`config.mk`:
```
export PLATFORM = asap7
export DESIGN_NAME = init_reset_sequencer
export DESIGN_NICKNAME = d
export VERILOG_FILES = /design/src/rtl/init_reset_sequencer.sv
export SDC_FILE = /design/constraint.sdc
export NUM_CORES = 1
export LEC_CHECK = 0
export CORE_ASPECT_RATIO = 2
export CORE_MARGIN = 3
export CORE_UTILIZATION = 45
export CORNER = TC
export DETAILED_ROUTE_END_ITERATION = 8
export DONT_BUFFER_PORTS = 1
export PLACE_DENSITY = 0.73
export RECOVER_POWER = 100
export SLEW_MARGIN = 10
export SYNTH_ARGS = -nofsm -noshare
export SYNTH_HDL_FRONTEND = slang
export SYNTH_SLANG_ARGS = --single-unit
```
`constraint.sdc`:
```
# times in ps, capacitances in fF
create_clock -name clk -period 850 [get_ports clk]
set_input_delay 255 -clock clk [delete_from_list [all_inputs] [get_ports clk]]
set_output_delay 255 -clock clk [all_outputs]
set_load 5 [all_outputs]
```
`src/rtl/init_reset_sequencer.sv`:
```
// Power-up reset sequencer: synchronizes the supply/PLL/init status inputs,
// waits for them to stay good for a qualification window, then releases
// three reset domains in order, one every RELEASE_GAP clocks. A watchdog
// covers the bring-up window; a qualifier lost mid-release is latched as a
// fault until software clears it.
// STABLE_CYCLES must be at least 2.
module init_reset_sequencer #(
  parameter int         SYNC_STAGES    = 2,
  parameter int         STABLE_CYCLES  = 16,
  parameter int         RELEASE_GAP    = 8,
  parameter int         TIMEOUT_CYCLES = 65535,
  parameter logic [6:0] BANK_MASK      = 7'b1111111
) (
  input  logic       clk,
  input  logic       reset,
  input  logic       fabric_por_n,
  input  logic       device_init_done,
  input  logic [6:0] bank_vddi_status,
  input  logic       pll_lock,
  input  logic       clear_fault,
  output logic [2:0] rst_out,
  output logic       init_ok,
  output logic       init_fault,
  output logic [1:0] fault_code,
  output logic [2:0] state
);

  typedef enum logic [2:0] {
    WAIT_POR  = 3'd0,
    WAIT_INIT = 3'd1,
    STABLE    = 3'd2,
    RELEASE   = 3'd3,
    RUN       = 3'd4,
    FAULT     = 3'd5
  } state_t;

  localparam int STAB_W = (STABLE_CYCLES > 2) ? $clog2(STABLE_CYCLES) : 1;
  localparam int REL_W  = $clog2(2 * RELEASE_GAP + 1);

  localparam logic [STAB_W-1:0] STAB_LAST = STAB_W'(STABLE_CYCLES - 1);
  localparam logic [REL_W-1:0]  REL_MID   = REL_W'(RELEASE_GAP);
  localparam logic [REL_W-1:0]  REL_END   = REL_W'(2 * RELEASE_GAP);
  localparam logic [16:0]       TMO_LIMIT = 17'(TIMEOUT_CYCLES);

  localparam logic [1:0] CODE_TIMEOUT = 2'b01;
  localparam logic [1:0] CODE_QLOST   = 2'b10;

  // ---------------------------------------------------------------------------
  // Input synchronizers: one SYNC_STAGES-deep chain per status bit.
  // ---------------------------------------------------------------------------
  logic [9:0]                   async_in;
  logic [SYNC_STAGES-1:0][9:0]  sync_q;
  logic                         por_s, init_s, pll_s, qual;
  logic [6:0]                   bank_s;

  assign async_in = {pll_lock, bank_vddi_status, device_init_done, fabric_por_n};

  // Shift every status bit one stage deeper each clock.
  always_ff @(posedge clk or posedge reset) begin
    if (reset) begin
      sync_q <= '0;
    end else begin
      // NOTE: sequential state uses non-blocking assignment so every flop
      // samples the pre-edge value of its neighbour, as real hardware does.
      sync_q <= {sync_q[SYNC_STAGES-2:0], async_in};
    end
  end

  assign por_s  = sync_q[SYNC_STAGES-1][0];
  assign init_s = sync_q[SYNC_STAGES-1][1];
  assign bank_s = sync_q[SYNC_STAGES-1][8:2];
  assign pll_s  = sync_q[SYNC_STAGES-1][9];
  assign qual   = por_s & init_s & pll_s & (&(bank_s | ~BANK_MASK));

  // ---------------------------------------------------------------------------
  // Sequencer FSM and counters.
  // ---------------------------------------------------------------------------
  state_t            state_q, state_d;
  logic [STAB_W-1:0] stab_q, stab_d;
  logic [REL_W-1:0]  rel_q, rel_d;
  logic [15:0]       tmo_q, tmo_d, tmo_inc;
  logic [1:0]        code_q, code_d;
  logic [2:0]        rst_d;
  logic              timeout_hit;

  // The watchdog saturates so a stuck bring-up never wraps back to zero.
  assign tmo_inc     = (tmo_q == 16'hFFFF) ? tmo_q : tmo_q + 16'd1;
  assign timeout_hit = ({1'b0, tmo_q} + 17'd1) >= TMO_LIMIT;

  // Next-state, next-counter and next-output decode.
  always_comb begin
    // NOTE: every variable gets a default first so no path leaves one
    // unassigned, which would otherwise infer a latch.
    state_d = state_q;
    stab_d  = stab_q;
    rel_d   = rel_q;
    tmo_d   = tmo_q;
    code_d  = code_q;

    case (state_q)
      WAIT_POR: begin
        if (por_s) begin
          state_d = WAIT_INIT;
          tmo_d   = '0;
        end
      end
      WAIT_INIT: begin
        tmo_d = tmo_inc;
        if (!por_s) begin
          state_d = WAIT_POR;
        end else if (timeout_hit) begin
          state_d = FAULT;
          code_d  = CODE_TIMEOUT;
        end else if (qual) begin
          state_d = STABLE;
          stab_d  = '0;
        end
      end
      STABLE: begin
        tmo_d = tmo_inc;
        if (!por_s) begin
          state_d = WAIT_POR;
        end else if (timeout_hit) begin
          state_d = FAULT;
          code_d  = CODE_TIMEOUT;
        end else if (!qual) begin
          state_d = WAIT_INIT;
        end else begin
          stab_d = stab_q + 1'b1;
          if (stab_d == STAB_LAST) begin
            state_d = RELEASE;
            rel_d   = '0;
          end
        end
      end
      RELEASE: begin
        tmo_d = tmo_inc;
        if (!por_s) begin
          state_d = WAIT_POR;
        end else if (timeout_hit) begin
          state_d = FAULT;
          code_d  = CODE_TIMEOUT;
        end else if (!qual) begin
          state_d = FAULT;
          code_d  = CODE_QLOST;
        end else begin
          rel_d = rel_q + 1'b1;
          if (rel_d == REL_END) state_d = RUN;
        end
      end
      RUN: begin
        if (!por_s) begin
          state_d = WAIT_POR;
        end else if (!qual) begin
          // A fresh bring-up attempt gets a fresh watchdog window.
          state_d = WAIT_INIT;
          tmo_d   = '0;
        end
      end
      FAULT: begin
        if (clear_fault) state_d = WAIT_POR;
      end
      default: state_d = WAIT_POR;
    endcase

    // Outputs are decoded from the next state so they register alongside it.
    case (state_d)
      RELEASE: rst_d = {1'b1, (rel_d < REL_MID), 1'b0};
      RUN:     rst_d = 3'b000;
      default: rst_d = 3'b111;
    endcase
  end

  // State, counters and registered outputs.
  always_ff @(posedge clk or posedge reset) begin
    if (reset) begin
      state_q    <= WAIT_POR;
      stab_q     <= '0;
      rel_q      <= '0;
      tmo_q      <= '0;
      code_q     <= '0;
      rst_out    <= 3'b111;
      init_ok    <= 1'b0;
      init_fault <= 1'b0;
    end else begin
      state_q    <= state_d;
      stab_q     <= stab_d;
      rel_q      <= rel_d;
      tmo_q      <= tmo_d;
      code_q     <= code_d;
      rst_out    <= rst_d;
      init_ok    <= (state_d == RUN);
      init_fault <= (state_d == FAULT);
    end
  end

  assign fault_code = code_q;
  assign state      = state_q;

endmodule
```
==> run_results.csv, run 1 <==
group,metric,value,unit
run_status,outcome,"finished, violations left",
run_status,violations,"max-capacitance violations, max-slew violations",
sta,fin_crit_sh,56.88,%
route,ant_nets,0,
route,wl_per_cell,1.798,um
power,power.leakage,28.45,nW
setup_path,cp-start-kind,"flip-flop",
route,viasPerCell,6.202,
sta,worst_pin_slew,462.6,ps
route,dr.pass1.iters,4,
logic_synthesis,synth.distinct_cells,34,
global_route,grt_pass1_wl,1.225,mm
hold_path,worstHoldPathType,"reg -> reg",
setup_path,arrival,229,ps
clock_network,clock_latency,63,ps
clock_network,clkSlewWorstSetupHoldPaths,35,ps
sta,fin_setup_tns,0,ps
die,start_util,46.30,%
route,vias,2673,
layout,fin_area,46.87,um^2
setup_path,slowest_delay,93,ps
die,die_area,249.9,um^2
power,peakVddDrop,1.028,mV
clock_network,ctsHoldBuffers,0,
job,max_cap_violations,1,
setup_path,crit_end,"state[0]",
setup_path,cp-end-kind,"output pin",
setup_path,cp-startpoint,"state[0]$_DFF_PP0_",
sta,setup_viol,0,
clock_network,cts_buffer_depth,2,
route,drtIter0Drc,90,
layout,drive_above_1_share,14.11,%
setup_path,crit_path_cell_trace,"INVx1",
global_route,m3_usage,8.838,%
logic_synthesis,synth-main-ff-cell,"DFFASRHQNx1",
setup_path,worstRegToRegCells,7,
setup_path,reg2reg_to,"fault_code[1]$_DFFE_PP0P_",
setup_path,cp_top_family,"flip-flops",
die,io_pins,23,
global_route,use_m2,5.956,%
power,p_per_area,2475,nW/um^2
global_route,grt-ovfl-total,0,
global_route,use_m4,1.062,%
logic_synthesis,ys_ff_latch,55,
sta,holdWs,39.73,ps
die,die_y,19.56,um
logic_synthesis,synth_area_per_cell,0.1482,um^2
placement,hpwl,610.1,um
clock_network,cts_tree,"built",
logic_synthesis,async_flop_share,100.0,%
clock_network,cts_root_buf,"BUFx4",
sta,slew_violations,56,
setup_path,worstReg2RegStart,"tmo_q[1]$_DFFE_PP0P_",
clock_network,cts_num_sinks,55,
sta,min_period,483.5,ps
logic_synthesis,ys_warn_count,1,
route,drcViolationCount,0,
layout,most-common-layout-cells,"55 x DFFASRHQNx1, 55 x TIEHIx1, 45 x INVx1",
setup_path,required,595,ps
clock_network,cts_setup_buffers,0,
sta,hold_viol,0,
global_route,grt_pass1_vias,2585,
placement,gp_congestion,0.5496,
placement,place_area,45.84,um^2
global_route,grtUsageTotal,3.702,%
sta,max_freq,2068,MHz
placement,io_buffers,0,
route,wl,775,um
sta,slew_headroom,-44.55,%
layout,area_growth,13.36,%
die,coreArea,89.30,um^2
logic_synthesis,syn_area,41.35,um^2
clock_network,ctsResizeCount,0,
setup_path,cp_num_buf_inv,1,
sta,rsz0062_at_grt,"false",
setup_path,cp.depth,1,
layout,finish.utilization,52.49,%
setup_path,path_max_fanout,8,
clock_network,htree_num_levels,2,
layout,diodes,0,
logic_synthesis,seq_area_frac_synth,50.42,%
sta,skew,5.660,ps
layout,finalNetCount,345,
clock_network,cts_buffers,5,
logic_synthesis,synth_cells,279,
die,die_w,12.78,um
setup_path,ff2ff_setup_slack,405,ps
setup_path,cpMaxStageDelayCell,"DFFASRHQNx1",
setup_path,crit_type,"reg -> out",
global_route,grt_max_degree,56,
die,rows,49,
global_route,busiest_layer,"M3",
-- worst reg2reg max path, delay by kind of cell, from the launching register on --
family	cells	stage delay [ps]
flip-flops	1	84
AO/OA/AOI/OAI	1	14
AND/OR/NAND/NOR	6	332
-- report_power, final --
group	internal, mW	switching [mW]	total (mW)
Clock	0.0137	0.0280	0.0417
Combinational	0.00531	0.00996	0.0153
Sequential	0.0551	0.00394	0.0590
-- per-layer routing --
| metal | wire, um | up-vias |
|---|---|---|
| M6 | 0 | 0 |
| M3 | 455 | 116 |
| M2 | 231 | 1502 |
| M1 | - | 1016 |
| M4 | 38 | 39 |
| M7 | 0 | - |
| M5 | 49 | 0 |
-- kinds of logic (layout without fill, tap and decap cells) --
group / Yosys count / after routing / synth area share [%]
compound gates: 65 / 65 / 18.12
xor+xnor: 2 / 2 / 0.7757
buf+inv: 53 / 53 / 6.559
flops: 55 / 55 / 50.42
other cells: 1 / 55 / 0.1058
simple gates: 103 / 103 / 24.01
-- area by class of cell --
cell class | count | area [um^2]
clock buffers | 5 | 0.5103
clock inverters | 3 | 0.5540
fillers | 482 | 42.43
inverters | 45 | 1.968
multi-input cells | 170 | 17.73
flip-flops and latches | 55 | 20.85
well taps | 98 | 2.858
tie cells | 55 | 2.406
-- cells in the mapped netlist, types with 2 or more instances --
cell,instances,area (um^2)
NAND2x1,12,1.050
AND2x2,10,0.8748
OR5x1,7,0.8165
BUFx6f,2,0.2916
OR2x2,13,1.137
AND3x1,10,0.8748
OA31x2,2,0.4374
NOR2x1,10,0.8748
OA21x2,8,0.8165
OR4x1,12,1.225
OR3x1,16,1.400
INVx1,45,1.968
AND5x1,4,0.4666
AOI21x1,6,0.6998
OAI22x1,2,0.2916
BUFx2,5,0.3645
AO21x1,18,1.575
OAI21x1,15,1.750
DFFASRHQNx1,55,20.85
AO32x1,6,0.6998
NAND3x1,2,0.3208
AND4x1,3,0.3062
XNOR2x2,2,0.3208
AOI211x1,2,0.3499
NOR3x1,3,0.4811
-- registers in the layout (all words and copies together), names as in the netlist, 2 cells and up --
signal,flops
bank_s,7
fault_code,2
rel_q,5
rst_out,3
stab_q,4
state,3
sync_q,10
tmo_q,16
-- stage by stage --
| stage | instances | power [mW] | setup WS (ps) |
|---|---|---|---|
| after global routing | 431 | 0.1198 | 358.5 |
| final | 431 | 0.1160 | 366.5 |
| after CTS | 431 | 0.1168 | 365.1 |
| after global placement | 423 | 0.07551 | 417.9 |
| after detailed placement | 423 | 0.07595 | 414.4 |
| after floorplan | 333 | 0.07426 | 380.4 |
-- worst min path at each step --
stage,depth (start not counted),slack (ps),to,from
after floorplan,1,47,bank_s[0]$_DFF_PP0_,sync_q[2]$_DFF_PP0_
after detailed placement,1,47,init_s$_DFF_PP0_,sync_q[1]$_DFF_PP0_
after CTS,1,41,init_s$_DFF_PP0_,sync_q[1]$_DFF_PP0_
after global placement,1,47,bank_s[2]$_DFF_PP0_,sync_q[4]$_DFF_PP0_
final,1,40,init_s$_DFF_PP0_,sync_q[1]$_DFF_PP0_
after global routing,1,44,bank_s[0]$_DFF_PP0_,sync_q[2]$_DFF_PP0_
Note: power is estimated with default switching activity, not from simulation.
==> run 2, diff against run 1 <==
==> constraint.sdc (replaced) <==
# times in ps, capacitances in fF
create_clock -name clk -period 460 [get_ports clk]
set_input_delay 138 -clock clk [delete_from_list [all_inputs] [get_ports clk]]
set_output_delay 138 -clock clk [all_outputs]
set_load 5 [all_outputs]
==> run 2 against run 1 <==
Compared with the run above: the run now ends clean; first-iteration DRC count rose by 16%; worst hold slack improved by 2.2 ps; critical path depth rose by 7; global-route usage rose by 0.31 points; critical endpoint is now stab_q[1]$_DFFE_PP0P_; largest cell class unchanged.
==> run_results.csv, run 2 (synthesis results as in run 1) <==
group,metric,value,unit
layout,most-common-layout-cells,"55 x DFFASRHQNx1, 55 x TIEHIx1, 45 x INVx1",
placement,io_buffers,0,
setup_path,cp-end-kind,"flip-flop",
die,die_area,249.9,um^2
sta,hold_viol,0,
route,drcViolationCount,0,
setup_path,crit_type,"reg -> reg",
layout,diodes,0,
die,die_w,12.78,um
power,power_frac_comb,14.6,%
setup_path,arrival,476,ps
setup_path,required,506,ps
power,peakVddDrop,2.025,mV
layout,finalNetCount,351,
setup_path,worstRegToRegCells,8,
clock_network,ctsResizeCount,0,
layout,finish.utilization,53.04,%
sta,setup_slack,30.16,ps
die,die_y,19.56,um
setup_path,ff2ff_setup_slack,30,ps
setup_path,worstReg2RegStart,"tmo_q[1]$_DFFE_PP0P_",
layout,drive_above_1_share,15.63,%
layout,largest-register,"tmo_q",
sta,slew_violations,0,
placement,gp_congestion,0.5362,
setup_path,cp-start-kind,"flip-flop",
sta,worst_pin_slew,217.4,ps
hold_path,min_to,"por_s$_DFF_PP0_",
placement,post-place-ws,45.90,ps
layout,area_growth,14.56,%
setup_path,cp_top_family,"simple AND/OR/NAND/NOR gates",
clock_network,cts_buffers,5,
clock_network,ctsHoldBuffers,0,
sta,fin_crit_sh,93.44,%
sta,fin_setup_tns,0,ps
die,io_pins,23,
sta,setup_viol,0,
power,clkPwrFrac,35.8,%
clock_network,clkSlewWorstSetupHoldPaths,34,ps
route,drtIter0Drc,104,
route,viasPerCell,6.302,
clock_network,cts_tree,"built",
run_status,outcome,"finished clean",
die,rows,49,
power,pwr-share-seq,49.6,%
clock_network,clock_latency,62,ps
sta,rsz0062_at_grt,"false",
route,vias,2754,
clock_network,cts_setup_buffers,0,
global_route,grtUsageTotal,4.016,%
setup_path,cp_num_buf_inv,1,
route,wl_per_cell,1.888,um
sta,skew,5.730,ps
power,intPower,138.2,uW
hold_path,min_from,"sync_q[0]$_DFF_PP0_",
global_route,grt_pass1_wl,1.294,mm
clock_network,cts_root_buf,"BUFx4",
sta,max_freq,2326,MHz
sta,slew_headroom,32.05,%
clock_network,cts_buffer_depth,2,
clock_network,htree_num_levels,2,
global_route,grt_max_degree,33,
route,wl,825,um
die,start_util,46.30,%
route,dr.pass1.iters,2,
setup_path,reg2reg_to,"stab_q[1]$_DFFE_PP0P_",
hold_path,worstHoldPathType,"reg -> reg",
power,p_per_area,4575,nW/um^2
sta,min_period,429.8,ps
power,switching_share,36.20,%
setup_path,cpMaxStageDelayCell,"DFFASRHQNx1",
job,max_cap_violations,0,
power,power.leakage,29.24,nW
hold_path,min_path_cells,1,
layout,largest_register_ffs,16,
sta,holdWs,41.97,ps
die,coreArea,89.30,um^2
global_route,grt_pass1_vias,2605,
global_route,grt-ovfl-total,0,
setup_path,crit_path_cell_trace,"OR4x1, BUFx2, NOR3x1, OR5x1, OR3x1, AND3x1, AND5x1, AO21x1",
setup_path,slowest_delay,84,ps
power,p_switching,78.44,uW
clock_network,cts_num_sinks,55,
setup_path,path_max_fanout,10,
route,ant_nets,0,
placement,hpwl,663.2,um
[run 2: changes by cell type in the layout (fill, tap and decap cells not counted), sizes merged]
| cell | change |
|---|---|
| BUF | +6 |
[run 2: per-stage QoR]
step | area, um^2 | total power, mW | std cells
detailed placement | 46.36 | 0.1424 | 429
CTS | 47.46 | 0.2182 | 437
global route | 47.37 | 0.2241 | 437
global placement | 46.36 | 0.1419 | 429
finish | 47.37 | 0.2167 | 437
floorplan | 43.71 | 0.1372 | 333
[run 2: metal layers]
layer	GRT usage [%]	routed length [um]	vias up
M7	0	0	-
M6	0	0	0
M2	6.094	227	1549
M3	9.954	499	144
M5	1.904	47	0
M1	-	-	1028
M4	1.237	50	33
[run 2: cell type report]
class,count,area (um^2)
fillers,489,41.93
flip-flops and latches,55,20.85
multi-input cells,170,17.73
well taps,98,2.858
tie cells,55,2.406
inverters,45,1.968
clock inverters,3,0.5832
clock buffers,5,0.5103
repair buffers,6,0.4666
[run 2: worst register-to-register path: cells and delay by family, from the launching register on]
family,cells,stage delay (ps)
buffers and inverters,1,43
AND/OR/NAND/NOR,6,269
flip-flops,1,84
AO/OA/AOI/OAI,1,18
[run 2: how the worst max path moves through the flow]
| stage | slack, ps | end | depth (start not counted) | from |
|---|---|---|---|---|
| global placement | 53 | fault_code[1]$_DFFE_PP0P_ | 7 | tmo_q[1]$_DFFE_PP0P_ |
| global route | 17 | stab_q[1]$_DFFE_PP0P_ | 8 | tmo_q[1]$_DFFE_PP0P_ |
| floorplan | 83 | fault_code[1]$_DFFE_PP0P_ | 8 | tmo_q[5]$_DFFE_PP0P_ |
| finish | 30 | stab_q[1]$_DFFE_PP0P_ | 8 | tmo_q[1]$_DFFE_PP0P_ |
| CTS | 46 | fault_code[1]$_DFFE_PP0P_ | 7 | tmo_q[1]$_DFFE_PP0P_ |
| detailed placement | 46 | fault_code[1]$_DFFE_PP0P_ | 7 | tmo_q[1]$_DFFE_PP0P_ |
[run 2: power groups by stage]
stage | logic (mW) | registers, mW | clock network, mW
2_1_floorplan | 0.0263 | 0.111 | 0
3_3_place_gp | 0.0312 | 0.111 | 0
3_5_place_dp | 0.0315 | 0.111 | 0
4_1_cts | 0.0316 | 0.108 | 0.0790
5_1_grt | 0.0336 | 0.108 | 0.0826
6_report | 0.0316 | 0.108 | 0.0776
